<file path="config.mk">
export PLATFORM = asap7
export DESIGN_NAME = alu_7bits
export DESIGN_NICKNAME = d
export VERILOG_FILES = /design/src/rtl/alu_pkg.sv /design/src/rtl/alu_core.sv /design/src/rtl/alu_7bits.sv
export SDC_FILE = /design/constraint.sdc
export NUM_CORES = 1
export LEC_CHECK = 0
export ABC_AREA = 1
export BUFFER_PORTS_ARGS = -buffer_cell BUFx2_ASAP7_75t_R
export CAP_MARGIN = 20
export CORE_ASPECT_RATIO = 0.8
export CORE_MARGIN = 1.5
export CORE_UTILIZATION = 49
export CORNER = BC
export DETAILED_ROUTE_END_ITERATION = 12
export MAX_ROUTING_LAYER = M5
export PLACE_DENSITY = 0.72
export SYNTH_ARGS = -nofsm -noshare
export SYNTH_HDL_FRONTEND = slang
export SYNTH_SLANG_ARGS = --single-unit
</file>
<file path="constraint.sdc">
# times in ps, capacitances in fF
create_clock -name clk -period 310 [get_ports clk]
set_clock_uncertainty 15 [all_clocks]
set_input_delay 46.5 -clock clk [delete_from_list [all_inputs] [get_ports clk]]
set_output_delay 46.5 -clock clk [all_outputs]
set_load 1 [all_outputs]
</file>
<file path="src/rtl/alu_pkg.sv">
// Shared definitions for the 8-bit registered ALU: default width and opcode encodings.
package alu_pkg;

    localparam int DEFAULT_WIDTH = 8;

    localparam logic [2:0] OP_ADD = 3'b000;
    localparam logic [2:0] OP_SUB = 3'b001;
    localparam logic [2:0] OP_AND = 3'b010;
    localparam logic [2:0] OP_OR  = 3'b011;
    localparam logic [2:0] OP_XOR = 3'b100;
    localparam logic [2:0] OP_NOT = 3'b101;
    localparam logic [2:0] OP_SHL = 3'b110;
    localparam logic [2:0] OP_SHR = 3'b111;

endpackage

</file>
<file path="src/rtl/alu_core.sv">
// Combinational ALU datapath: result and C/Z/N/V flags from operands and opcode.
module alu_core
    import alu_pkg::*;
#(
    parameter int WIDTH = DEFAULT_WIDTH
) (
    input  logic [WIDTH-1:0] a,
    input  logic [WIDTH-1:0] b,
    input  logic [2:0]       op,
    output logic [WIDTH-1:0] result,
    output logic             c,
    output logic             z,
    output logic             n,
    output logic             v
);

    logic [WIDTH:0]   sum_s;
    logic [WIDTH:0]   diff_s;
    logic [WIDTH-1:0] result_s;
    logic             c_s;
    logic             v_s;

    // Opcode decode; the extra top bit of sum/diff is the carry/borrow.
    always_comb begin
        sum_s    = {1'b0, a} + {1'b0, b};
        diff_s   = {1'b0, a} - {1'b0, b};
        result_s = {WIDTH{1'b0}};
        c_s      = 1'b0;
        v_s      = 1'b0;
        case (op)
            OP_ADD: begin
                result_s = sum_s[WIDTH-1:0];
                c_s      = sum_s[WIDTH];
                v_s      = (a[WIDTH-1] == b[WIDTH-1]) && (sum_s[WIDTH-1] != a[WIDTH-1]);
            end
            OP_SUB: begin
                result_s = diff_s[WIDTH-1:0];
                c_s      = diff_s[WIDTH];
                v_s      = (a[WIDTH-1] != b[WIDTH-1]) && (diff_s[WIDTH-1] != a[WIDTH-1]);
            end
            OP_AND: result_s = a & b;
            OP_OR:  result_s = a | b;
            OP_XOR: result_s = a ^ b;
            OP_NOT: result_s = ~a;
            OP_SHL: begin
                result_s = {a[WIDTH-2:0], 1'b0};
                c_s      = a[WIDTH-1];
            end
            OP_SHR: begin
                result_s = {1'b0, a[WIDTH-1:1]};
                c_s      = a[0];
            end
            default: begin
                result_s = {WIDTH{1'b0}};
                c_s      = 1'b0;
                v_s      = 1'b0;
            end
        endcase
    end

    assign result = result_s;
    assign c      = c_s;
    assign v      = v_s;
    assign z      = (result_s == {WIDTH{1'b0}});
    assign n      = result_s[WIDTH-1];

endmodule

</file>
<file path="src/rtl/alu_7bits.sv">
// Registered ALU wrapper: one-cycle output stage around alu_core with a valid flop.
module alu_7bits
    import alu_pkg::*;
#(
    parameter int WIDTH = DEFAULT_WIDTH
) (
    input  logic             clk,
    input  logic             rst_n,
    input  logic [WIDTH-1:0] A,
    input  logic [WIDTH-1:0] B,
    input  logic [2:0]       op,
    input  logic             in_valid,
    output logic [WIDTH-1:0] S,
    output logic             C,
    output logic             Z,
    output logic             N,
    output logic             V,
    output logic             out_valid
);

    logic [WIDTH-1:0] result_s;
    logic             c_s;
    logic             z_s;
    logic             n_s;
    logic             v_s;

    logic [WIDTH-1:0] s_r;
    logic             c_r;
    logic             z_r;
    logic             n_r;
    logic             v_r;
    logic             valid_r;

    alu_core #(
        .WIDTH (WIDTH)
    ) u_core (
        .a      (A),
        .b      (B),
        .op     (op),
        .result (result_s),
        .c      (c_s),
        .z      (z_s),
        .n      (n_s),
        .v      (v_s)
    );

    // Output stage: capture result/flags only on valid inputs, otherwise hold.
    always_ff @(posedge clk or negedge rst_n) begin
        if (!rst_n) begin
            s_r     <= {WIDTH{1'b0}};
            c_r     <= 1'b0;
            z_r     <= 1'b0;
            n_r     <= 1'b0;
            v_r     <= 1'b0;
            valid_r <= 1'b0;
        end else begin
            valid_r <= in_valid;
            if (in_valid) begin
                s_r <= result_s;
                c_r <= c_s;
                z_r <= z_s;
                n_r <= n_s;
                v_r <= v_s;
            end else begin
                s_r <= s_r;
                c_r <= c_r;
                z_r <= z_r;
                n_r <= n_r;
                v_r <= v_r;
            end
        end
    end

    assign S         = s_r;
    assign C         = c_r;
    assign Z         = z_r;
    assign N         = n_r;
    assign V         = v_r;
    assign out_valid = valid_r;

endmodule

</file>
== After elaboration in Yosys (flattened, before gate mapping) ==
Cells that the tools add are included.
Storage, ports and cells
  input bits: 22
  word-level logic and storage cells: 30
  register bits after elaboration: 13
Operators by class
  equal/unequal tests: 11
  add/subtract/negate cells: 2
  muxes and demuxes: 3
  reduce and logical (&&, ||, !) cells: 4
  bitwise gates (word level): 4
Operators with widths (number)
  $pmux 8 s8: 1
  $eq 3x3->1 const B: 4
  $add 8x8->9: 1
  $sub 8x8->9: 1
  $and 8x8->8: 1
  $logic_not 8->1: 1
  $not 8->8: 1
  $or 8x8->8: 1
  $xor 8x8->8: 1
  $eq 3x2->1 const B: 2
  $pmux 1 s4: 1
  $eq 3x1->1 const B: 1
  $logic_not 3->1: 1
  $ne 1x1->1: 3
  $logic_and 1x1->1: 2
  $pmux 1 s2: 1
  $eq 1x1->1: 1

== Longest topological paths before layout ==
Gate-level depths: netlist (run 1).
  depth after elaboration: 4
  depth in mapped cells: 14
  mapped depth without buffers: 13

== Cells and area by module ==
Synthesis (run 1) repeated with hierarchy kept, for this count alone.
Second synthesis, totals
  cells, all modules: 316
  area, all modules: 35.356 µm²
Modules (own cells, without submodules)
  alu_core: area each 26.813 µm², instances 1, cells an instance 262, seq. area each 0.000 µm²
  alu_7bits: area each 8.544 µm², instances 1, cells an instance 54, seq. area each 4.928 µm²

== Worst setup path before layout (run 1) ==
Ideal clock, no wire load.
  path kind: input port to flip-flop
  start: in A[2]
  end: reg z_r (netlist: Z)
  arrival: 222.0 ps
  path buffers: 1
  setup time: 15.1 ps
  path slack: 57.9 ps
  stages on the path: 13
  cell sequence: BUFx6f AND2x2 INVx1 OAI21x1 FAx1 INVx1 AND2x2 OAI21x1 XOR2x2 OAI21x1 AOI21x1 NAND3x1 OAI21x1
On the way
  longest elaborated chain between the ends: 3
  elaborated cells on any way between the ends: 8
  classes of those cells: add/sub: 2; mux: 1; bitwise: 4; reduce/logical: 1
Ends and longest elaborated chain
  from (decl): line alu_7bits.sv:9  | input logic [WIDTH-1:0] A,
  $sub 8x8->9, or another cell as far along: line alu_core.sv:26  | diff_s = {1'b0, a} - {1'b0, b};
  $pmux 8 s8 *: line alu_core.sv:30  | case (op)
  $logic_not 8->1 *: line alu_core.sv:64  | assign z = (result_s == {WIDTH{1'b0}});
  to (signal assigned): line alu_7bits.sv:61  | z_r <= z_s;
  to (signal assigned): line alu_7bits.sv:67  | z_r <= z_r;
  to (decl): line alu_7bits.sv:29  | logic z_r;
Every way passes the cells marked *; elsewhere a longest branch is shown, timed or not.
A chain may end at the register's enable or synchronous reset.

== Worst setup path in the final report (run 1) ==
  start: in A[1]
  end: reg z_r (netlist: Z)
Same word-level chain as after synthesis.

==> key figures, run 1 <==
Floorplanning
  – Row Count: 25
  – Initial Util: between 50% and 60%
  – # IOs: 35
  – Core area: around 59 um2
  – Die area: 117 um2
  – Die height: 9.99 um
  – Chip Width: 11.7 um

Critical path
  – CP bufs+invs: 3
  – Setup CP Type: primary input to flip-flop
  – Register-to-Register Path Depth: 2
  – Worst stage delay on the critical path: around 43 ps
  – Top cell by count, worst path: NOR2x1
  – Crit. path cell count: 14
  – Startpoint types: primary input
  – Crit Path Max Fanout: 7
  – CP endpoint kind: flip-flop
  – Worst-path cell chain: BUFx2, INVx8, NOR2x1, AOI21x1, FAx1, INVx1, NOR2x1, NOR3x1, NAND2x1, NOR2x1, NAND3x1, NOR3x1, NAND3x1, OAI21x1
  – Slowest stage cell, crit path: FAx1
  – Worst Path Required: 319 ps
  – Delay-heaviest family, CP: simple AND/OR/NAND/NOR gates
  – Crit path arrival time: 265 ps

GRT
  – Largest net degree at the start of global routing: 13
  – GRT Resource Usage Total: 8.49%
  – Vias in the first global route: 2,151
  – First-pass GRT wire length: ~1000 um
  – Total gr overflow: 0

Final layout
  – Commonest non-fill, non-tap cell in the layout: BUFx2
  – NumNets Final: roughly 320
  – Layout area overhead: 10.9%
  – Post-Layout Cell Count: 346
  – Layout cell share with drive strength beyond 1: a little under a third
  – # diodes: 0
  – Final core occ: around 57%
  – Most frequent cells in the layout: BUFx2, NOR2x1, INVx1, NAND2x1, AO21x1

Place
  – Placement Setup Slack: 25.7 ps
  – RD Place Congestion: a little over 0.6
  – PortBufs: 34
  – Cell count after placement: approximately 340
  – Dpl hpwl: 515 um

Synthesis
  – Mapped Cells: 259
  – Post-synthesis sequential area ratio: 15.2%
  – Post-synthesis cell area: 30.0 um2
  – Top cells by area, synth: DFFASRHQNx1, NOR2x1, NAND2x1, AOI22x1, AOI21x1
  – Synth warn: 1
  – Yosys reg bits: 12
  – Async S/R FF share, synth: 100%
  – Synth area leader: DFFASRHQNx1
  – Dominant synthesized flop cell: DFFASRHQNx1
  – Avg Cell Area, Syn: 0.116 um2
  – Yosys cell types: 39
  – Top-area cell type share of the netlist area: about 15%

Power
  – Static Leakage: 19.3 nW
  – Pwr per Cell Area: 7290 nW/um2
  – Internal Power: 0.131 mW
  – Part of the power in registers: 24.4%
  – Sw frac: 45.9%
  – Clock power frac: 12.8%
  – Max IR drop VDD: 1.77 mV
  – Net switching power figure: 0.111 mW
  – Comb pwr share: 62.8%

Timing
  – Slew at the pin closest to its max-slew limit: slightly below 60 ps
  – Setup TNS: 0 ps
  – Setup Viol. Count Final: 0
  – Fin crit period: between 200 and 300 ps
  – Max-slew headroom: about four fifths
  – Ratio of final minimum period to clock period: around 82%
  – Final hold violation count: 0
  – Slew Viols, Final: 0
  – Post-route setup slack: 54.4 ps
  – Maximum clock rate: 3910 MHz
  – Unrepaired setup endpoints after global routing: false

Routing
  – Wl on M2: 250 um
  – Number of antenna-violating nets in the routed design: 0
  – M4 wire len: 47 um
  – Avg Vias per Cell: 6.48
  – Drt pass-1 iters: 2
  – Routed length on M3: 283 um
  – DRT Wirelength: 608 um
  – DRC errors left: 0
  – Initial DRC count: between 40 and 50
  – Post-DR wirelength/cell: 1.76 um
  – Vias: 2,243

Clocking
  – CTS Hold Buffers Added: 0
  – Clock tree root buffer cell: BUFx2
  – H-tree Lvls: 1
  – Clk Latency, worst-skew pair: 29 ps
  – CTS tree: built
  – Post-CTS Setup Inserts: 0
  – Worst-path clk slew: 15 ps
  – Clock sinks: 12
  – Post_cts resized: 0
  – CTS max path bufs: 2
  – CTS Buf Count: 3

Outcome
  – Run status: complete, no violations

Min path
  – Hold Path Class: primary input to asynchronous set/reset pin

Run
  – Max cap viols: 0
-- registers in the layout (all words and copies together), names as in the netlist --
register,cells
C,1
S,8
V,1
Z,1
out_valid,1
-- per-layer routing --
metal | part of all wire, % | vias up | global-route usage (%)
M3 | 47 | 123 | 12.9
M1 | - | 886 | -
M2 | 41 | 1209 | 15.5
M6 | 0 | 0 | -
M4 | 7.7 | 25 | 1.41
M5 | 4.4 | 0 | 1.71
M7 | 0 | - | -
-- power groups by stage --
stage | Clock [mW] | Sequential, mW | Combinational [mW]
after global routing | 0.0337 | 0.0595 | 0.159
after floorplan | 0 | 0.0599 | 0.127
after CTS | 0.0314 | 0.0591 | 0.153
after global placement | 0 | 0.0602 | 0.152
after detailed placement | 0 | 0.0603 | 0.152
final | 0.0309 | 0.0591 | 0.152
-- logic make-up (layout without fill, tap and decap cells) --
group | after synthesis | in the layout | synth area share [%]
buf+inv | 54 | 80 | 12.1
xor+xnor | 12 | 12 | 6.47
compound gates | 64 | 64 | 24.7
simple gates | 112 | 112 | 38.9
other cells | 1 | 12 | 0.146
flops | 12 | 12 | 15.2
fa+ha+maj | 4 | 4 | 2.48
-- worst paths after layout --
path | startpoint | end | slack, ps
min | rst_n | S[3] | 3
min in group clk | in_valid | out_valid | 7
max reg2reg | S[7] | S[7] | 214
max | A[1] | Z | 54
min reg2reg | S[0] | S[0] | 24
max in group asynchronous | rst_n | C | 267
-- Yosys cell counts, drive strengths merged (2+ instances only) --
master and number:
AND2 11, AND4 2, NAND2 35, XNOR2 5, DFFASRHQN 12, FA 3
AOI22 13, INV 42, OA21 3, NOR3 8, AO22 2, AND3 6
OAI21 12, NOR2 39, XOR2 7, BUF 12, AO21 18, AOI21 13
NAND3 6, OR2 4
-- through the flow --
stage	power [mW]	cell area, um2	hold slack, ps
after floorplan	0.187	30.4	14.6
after global routing	0.253	33.2	2.27
after detailed placement	0.213	33.0	24.8
final	0.242	33.2	2.88
after global placement	0.212	33.0	24.3
after CTS	0.243	33.2	3.08
-- cell type report --
| class | instances | area (um2) |
|---|---|---|
| Tap cell | 50 | 1.46 |
| Tie cell | 12 | 0.525 |
| Sequential cell | 12 | 4.55 |
| Clock buffer | 3 | 0.219 |
| Multi-Input combinational cell | 192 | 21.8 |
| Fill cell | 357 | 25.5 |
| Timing Repair Buffer | 35 | 2.57 |
| Inverter | 42 | 2.16 |
Power figures use the tool's default switching activity.
==> run 2: changes to the inputs <==
--- a/config.mk
+++ b/config.mk
@@ -14,7 +14,7 @@
 export CORNER = BC
 export DETAILED_ROUTE_END_ITERATION = 12
 export MAX_ROUTING_LAYER = M5
-export PLACE_DENSITY = 0.72
+export PLACE_DENSITY = 0.74
 export SYNTH_ARGS = -nofsm -noshare
 export SYNTH_HDL_FRONTEND = slang
 export SYNTH_SLANG_ARGS = --single-unit
==> constraint.sdc (replaced) <==
# times in ps, capacitances in fF
create_clock -name clk -period 210 [get_ports clk]
set_clock_uncertainty 15 [all_clocks]
set_input_delay 31.5 -clock clk [delete_from_list [all_inputs] [get_ports clk]]
set_output_delay 31.5 -clock clk [all_outputs]
set_load 1 [all_outputs]
==> key figures, run 2 (synthesis results as in run 1) <==
Outcome
  – Run status: finished, violations left (was complete, no violations)
  – Failing checks: negative setup slack

Floorplanning
  – # IOs: 35 (unchanged)
  – Core area: 58.7 um2 (unchanged)
  – Row Count: 25 (unchanged)
  – Initial Util: 51.1% (unchanged)
  – Chip Width: 11.7 um (unchanged)
  – Die area: 117 um2 (unchanged)
  – Die height: 9.99 um (unchanged)

GRT
  – GRT Resource Usage Total: 9.05% (was 8.49%)
  – Largest net degree at the start of global routing: 13 (unchanged)
  – Total gr overflow: 0 (unchanged)
  – First-pass GRT wire length: 1080 um (was 1010 um)
  – Vias in the first global route: 2,399 (was 2,151)

Place
  – Placement Setup Slack: -41.1 ps (was 25.7 ps)
  – PortBufs: 34 (unchanged)
  – RD Place Congestion: 0.588 (was 0.606)
  – Dpl hpwl: 561 um (was 515 um)

Final layout
  – Commonest non-fill, non-tap cell in the layout: BUFx3 (was BUFx2)
  – Layout area overhead: 34.8% (was 10.9%)
  – NumNets Final: 390 (was 323)
  – Combined area of the multi-input logic cells: 21.9 um2 (was 21.8 um2)
  – FF+latch area: 4.55 um2 (unchanged)
  – Max reg flops: 8 (unchanged)
  – Layout cell share with drive strength beyond 1: 44.4% (was 30.7%)
  – Most frequent cells in the layout: BUFx3, NOR2x1, BUFx2, INVx1, NAND2x1 (was BUFx2, NOR2x1, INVx1, NAND2x1, AO21x1)
  – # diodes: 0 (unchanged)
  – Fillers: 334 (was 357)

Timing
  – Slew at the pin closest to its max-slew limit: 52.7 ps (was 58.9 ps)
  – Ratio of final minimum period to clock period: 100%
  – Maximum clock rate: 4750 MHz
  – Max-slew headroom: 83.5% (was 81.6%)
  – Unrepaired setup endpoints after global routing: true (was false)
  – Worst Hold Margin: 3.07 ps (was 2.88 ps)
  – Setup Viol. Count Final: 1 (was 0)
  – Post-route setup slack: -0.562 ps (was 54.4 ps)
  – Final hold violation count: 0 (unchanged)
  – Slew Viols, Final: 0 (unchanged)
  – Setup TNS: -0.562 ps (was 0 ps)
  – Fin crit period: ~210 ps

Routing
  – DRC errors left: 0 (unchanged)
  – Vias: 2,508 (was 2,243)
  – Avg Vias per Cell: 6.07 (was 6.48)
  – DRT Wirelength: 672 um (was 608 um)
  – Initial DRC count: 60 (was 49)
  – Number of antenna-violating nets in the routed design: 0 (unchanged)
  – Drt pass-1 iters: 2 (unchanged)
  – Post-DR wirelength/cell: 1.63 um (was 1.76 um)

Clocking
  – Worst-path clk slew: 15 ps (about the same)
  – Clk Latency, worst-skew pair: 30 ps (was 29 ps)
  – H-tree Lvls: 1 (unchanged)
  – CTS Buf Count: 3 (unchanged)
  – CTS max path bufs: 2 (unchanged)
  – CTS tree: built (unchanged)
  – Clock sinks: 12 (unchanged)
  – Clock tree root buffer cell: BUFx2 (unchanged)

Min path
  – Hold Path Class: primary input to flip-flop (was primary input to asynchronous set/reset pin)

Critical path
  – Reg2reg setup slack: 114 ps (was 214 ps)
  – Crit path arrival time: 221 ps (was 265 ps)
  – Critical Path Start: A[2] (was A[1])
  – FF-to-FF Start: S[7] (unchanged)
  – Setup CP Type: primary input to flip-flop (unchanged)
  – Crit Path Max Fanout: 4 (was 7)
  – Worst Path Required: 221 ps (was 319 ps)
  – Crit path to: Z (unchanged)
  – Startpoint types: primary input (unchanged)
  – CP endpoint kind: flip-flop (unchanged)
  – Register-to-Register Path Depth: 2 (unchanged)
  – FF-to-FF End: S[7] (unchanged)

Power
  – Max IR drop VDD: 2.24 mV (was 1.77 mV)
  – Pwr per Cell Area: 10,300 nW/um2 (was 7290 nW/um2)
  – Static Leakage: 25.5 nW (was 19.3 nW)
  – Tot Pwr: 0.416 mW (was 0.242 mW)

Run
  – Max cap viols: 0 (unchanged)
run 2: worst max-delay path, cell delays in order:
cell and delay [ps]:
BUFx12f 10, OR2x6 15, OAI21x1 8, OAI21x1 15, FAx1 41, NOR2x1 13, NOR2x1 9, NAND2x1 12
NOR3x1 14, NAND3x1 15, NOR3x1 13, NAND3x1 13, OAI21x1 8
run 2: report_power, final:
group	switching (mW)	internal, mW	leakage (nW)
registers	0.00608	0.0813	1.37
clock network	0.0271	0.0193	0.130
logic	0.144	0.139	24.0
total	0.177	0.240	25.5
run 2: area by class of cell:
class	count	share of cell area, %
Sequential cell	12	11.3
Clock buffer	3	0.541
Tie cell	12	1.30
Inverter	42	5.45
Tap cell	50	3.61
Multi-Input combinational cell	192	54.3
Timing Repair Buffer	102	23.6
run 2: worst min-delay path by stage:
| stage | from | to | slack, ps | cells past startpoint |
|---|---|---|---|---|
| final | in_valid | out_valid | 3 | 2 |
| after global routing | in_valid | out_valid | 3 | 2 |
| after CTS | in_valid | out_valid | 4 | 2 |
| after detailed placement | rst_n | S[2] | 21 | 1 |
| after global placement | rst_n | S[2] | 21 | 1 |
| after floorplan | rst_n | C | -0.4 | 0 |
run 2: through the flow:
step / instance area (um2) / std cells / util, %
CTS: 39.6 / 408 / 67.5
floorplan: 30.6 / 270 / -
global route: 40.4 / 413 / 68.8
detailed placement: 37.9 / 398 / 64.6
global placement: 37.9 / 398 / 64.6
finish: 40.4 / 413 / 68.8
run 2: timing repair:
action,in CTS,in global routing
hold buffers,3,0
setup buffers,4,5
endpoints found under the hold margin,13,0
resized for setup,22,6
pin swaps,16,14
endpoints found under the setup margin,7,2
run 2: per-layer routing:
layer / track usage [%] / wire length [um] / vias up
M1: - / - / 1021
M2: 16.4 / 273 / 1332
M3: 14.5 / 332 / 130
M4: 0.926 / 47 / 25
M5: 1.53 / 19 / 0
M6: - / 0 / 0
M7: - / 0 / -
==> run 3: changes to the inputs <==
--- a/config.mk
+++ b/config.mk
@@ -5,16 +5,15 @@
 export SDC_FILE = /design/constraint.sdc
 export NUM_CORES = 1
 export LEC_CHECK = 0
-export ABC_AREA = 1
 export BUFFER_PORTS_ARGS = -buffer_cell BUFx2_ASAP7_75t_R
 export CAP_MARGIN = 20
 export CORE_ASPECT_RATIO = 0.8
-export CORE_MARGIN = 1.5
 export CORE_UTILIZATION = 49
 export CORNER = BC
+export CTS_CLUSTER_SIZE = 40
 export DETAILED_ROUTE_END_ITERATION = 12
 export MAX_ROUTING_LAYER = M5
-export PLACE_DENSITY = 0.74
+export PLACE_DENSITY = 0.75
 export SYNTH_ARGS = -nofsm -noshare
 export SYNTH_HDL_FRONTEND = slang
 export SYNTH_SLANG_ARGS = --single-unit
==> key figures, run 3 <==
Outcome
  – Run status: finished, violations left (unchanged)
  – Failing checks: negative setup slack (unchanged)

Synthesis
  – Post-synthesis cell area: 28.8 um2 (was 30.0 um2)
  – Avg Cell Area, Syn: 0.116 um2 (about the same)
  – Yosys reg bits: 12 (unchanged)
  – Top cells by area, synth: DFFASRHQNx1, AND2x2, MAJx2, XNOR2x2, NAND2x1 (was DFFASRHQNx1, NOR2x1, NAND2x1, AOI22x1, AOI21x1)
  – Top post-synthesis cells by count: INVx1, AND2x2, NAND2x1 (was NOR2x1, INVx1, NAND2x1)
  – Synth area leader: DFFASRHQNx1 (unchanged)
  – Mapped Cells: 249 (was 259)
  – Yosys cell types: 38 (was 39)
  – Dominant synthesized flop cell: DFFASRHQNx1 (unchanged)
  – Synth warn: 1 (unchanged)
  – Post-synthesis sequential area ratio: 15.8% (was 15.2%)
  – Async S/R FF share, synth: 100% (unchanged)
  – Top-area cell type share of the netlist area: 15.8% (was 15.2%)
  – Top-count cell post-synth: INVx1 (was NOR2x1)

Critical path
  – Startpoint types: primary input (unchanged)
  – CP endpoint kind: flip-flop (unchanged)
  – Worst Path Required: 210 ps (was 221 ps)
  – Crit Path Max Fanout: 3 (was 4)
  – Crit path arrival time: 247 ps (was 221 ps)
  – Setup CP Type: primary input to flip-flop (unchanged)

Floorplanning
  – Row Count: 25 (unchanged)
  – Die area: 93.7 um2 (was 117 um2)
  – Core area: 57.6 um2 (was 58.7 um2)
  – # IOs: 35 (unchanged)
  – Chip Width: 10.6 um (was 11.7 um)
  – Initial Util: 50.1% (was 51.1%)
  – Die height: 8.86 um (was 9.99 um)

Clocking
  – Clk Latency, worst-skew pair: 29 ps (was 30 ps)
  – CTS tree: built (unchanged)
  – Clock tree root buffer cell: BUFx2 (unchanged)
  – CTS Buf Count: 3 (unchanged)
  – Worst-path clk slew: 14 ps (was 15 ps)
  – H-tree Lvls: 1 (unchanged)
  – Clock sinks: 12 (unchanged)
  – CTS max path bufs: 2 (unchanged)

Timing
  – Final hold violation count: 0 (unchanged)
  – Ratio of final minimum period to clock period: 118% (was 100%)
  – Maximum clock rate: 4050 MHz (was 4750 MHz)
  – Max-slew headroom: 82.0% (was 83.5%)
  – Setup TNS: -186 ps (was -0.562 ps)
  – Slew at the pin closest to its max-slew limit: 57.6 ps (was 52.7 ps)
  – Fin crit period: 247 ps (was 211 ps)
  – Unrepaired setup endpoints after global routing: true (unchanged)
  – Worst Hold Margin: 9.57 ps (was 3.07 ps)
  – Post-route setup slack: -36.8 ps (was -0.562 ps)
  – Slew Viols, Final: 0 (unchanged)
  – Setup Viol. Count Final: 8 (was 1)

Power
  – Pwr per Cell Area: 10,600 nW/um2 (was 10,300 nW/um2)
  – Tot Pwr: 0.402 mW (was 0.416 mW)
  – Static Leakage: 23.7 nW (was 25.5 nW)
  – Max IR drop VDD: 2.73 mV (was 2.24 mV)

GRT
  – Total gr overflow: 0 (unchanged)
  – GRT Resource Usage Total: 11.1% (was 9.05%)
  – Largest net degree at the start of global routing: 13 (unchanged)
  – First-pass GRT wire length: 1060 um (was 1080 um)
  – Vias in the first global route: 2,390 (was 2,399)

Place
  – Placement Setup Slack: -79.0 ps (was -41.1 ps)
  – Dpl hpwl: 550 um (was 561 um)
  – PortBufs: 34 (unchanged)
  – RD Place Congestion: 0.573 (was 0.588)

Routing
  – DRT Wirelength: 640 um (was 672 um)
  – Number of antenna-violating nets in the routed design: 0 (unchanged)
  – DRC errors left: 0 (unchanged)
  – Drt pass-1 iters: 4 (was 2)
  – Post-DR wirelength/cell: 1.65 um (was 1.63 um)
  – Initial DRC count: 60 (unchanged)
  – Vias: 2,548 (was 2,508)
  – Avg Vias per Cell: 6.58 (was 6.07)

Final layout
  – # diodes: 0 (unchanged)
  – Fillers: 319 (was 334)
  – Commonest non-fill, non-tap cell in the layout: BUFx3 (unchanged)
  – Max reg flops: 8 (unchanged)
  – NumNets Final: 364 (was 390)
  – Most frequent cells in the layout: BUFx3, BUFx2, INVx1, AND2x2, NAND2x1 (was BUFx3, NOR2x1, BUFx2, INVx1, NAND2x1)
  – Layout area overhead: 31.6% (was 34.8%)
  – Layout cell share with drive strength beyond 1: 53.1% (was 44.4%)

Run
  – Max cap viols: 0 (unchanged)

Min path
  – Hold Path Class: primary input to flip-flop (unchanged)
run 3: kinds of logic (layout without fill, tap and decap cells):
logic type / count (synthesis) / in the layout / synth area share [%]
buffers and inverters: 55 / 132 / 11.8
AO/OA/AOI/OAI: 70 / 70 / 30.2
flip-flops: 12 / 12 / 15.8
XOR/XNOR: 16 / 16 / 9.21
adder cells (fa/ha/maj): 17 / 17 / 8.50
other: 1 / 12 / 0.152
AND/OR/NAND/NOR: 78 / 78 / 24.3
run 3: stage by stage:
step                util [%]  cells  cell area [um2]
detailed placement      63.8    379             36.7
floorplan                  -    260             30.0
global route            65.9    387             37.9
CTS                     65.7    387             37.9
global placement        63.8    379             36.7
finish                  65.9    387             37.9
run 3: cell type report:
cell class,instances,area [um2],area share (%)
Tap cell,50,1.46,3.84
Clock buffer,3,0.219,0.576
Timing Repair Buffer,95,8.59,22.6
Tie cell,12,0.525,1.38
Inverter,34,1.57,4.15
Sequential cell,12,4.55,12.0
Multi-Input combinational cell,181,21.0,55.4
run 3: worst paths after layout:
path | start | depth (start not counted) | end | slack [ps]
setup / recovery | B[0] | 12 | Z | -37
hold / removal | in_valid | 2 | out_valid | 10
setup reg to reg | V | 2 | V | 103
hold reg to reg | Z | 2 | Z | 32
max in group asynchronous | rst_n | 3 | S[1] | 159
min in group asynchronous | rst_n | 3 | C | 10
run 3: what timing repair did:
item,in CTS,in global routing
gates resized for setup,13,2
setup buffers,2,0
hold buffers,3,0
setup endpoints to repair,8,8
endpoints found under the hold margin,13,0
pin swaps,16,11
run 3: metal layers:
layer  wire length (um)  global-route usage, %
M5                    9                   1.01
M2                  252                   20.4
M4                   65                   1.26
M7                    0                      -
M3                  312                   18.1
M6                    0                      -
run 3: power breakdown:
group          internal (mW)  total (mW)  switching [mW]
logic                  0.147       0.270           0.123
registers             0.0831      0.0875         0.00443
clock network         0.0193      0.0444          0.0251
total                  0.249       0.402           0.153
run 3: worst max-delay path, cell delays in order:
cell and delay [ps]:
BUFx12f 10, BUFx6f 11, AND3x1 16, OA222x2 29
FAx1 29, INVx1 8, AO22x2 19, NAND2x1 7
AND4x1 23, AND4x1 22, AND4x1 21, AO32x1 18
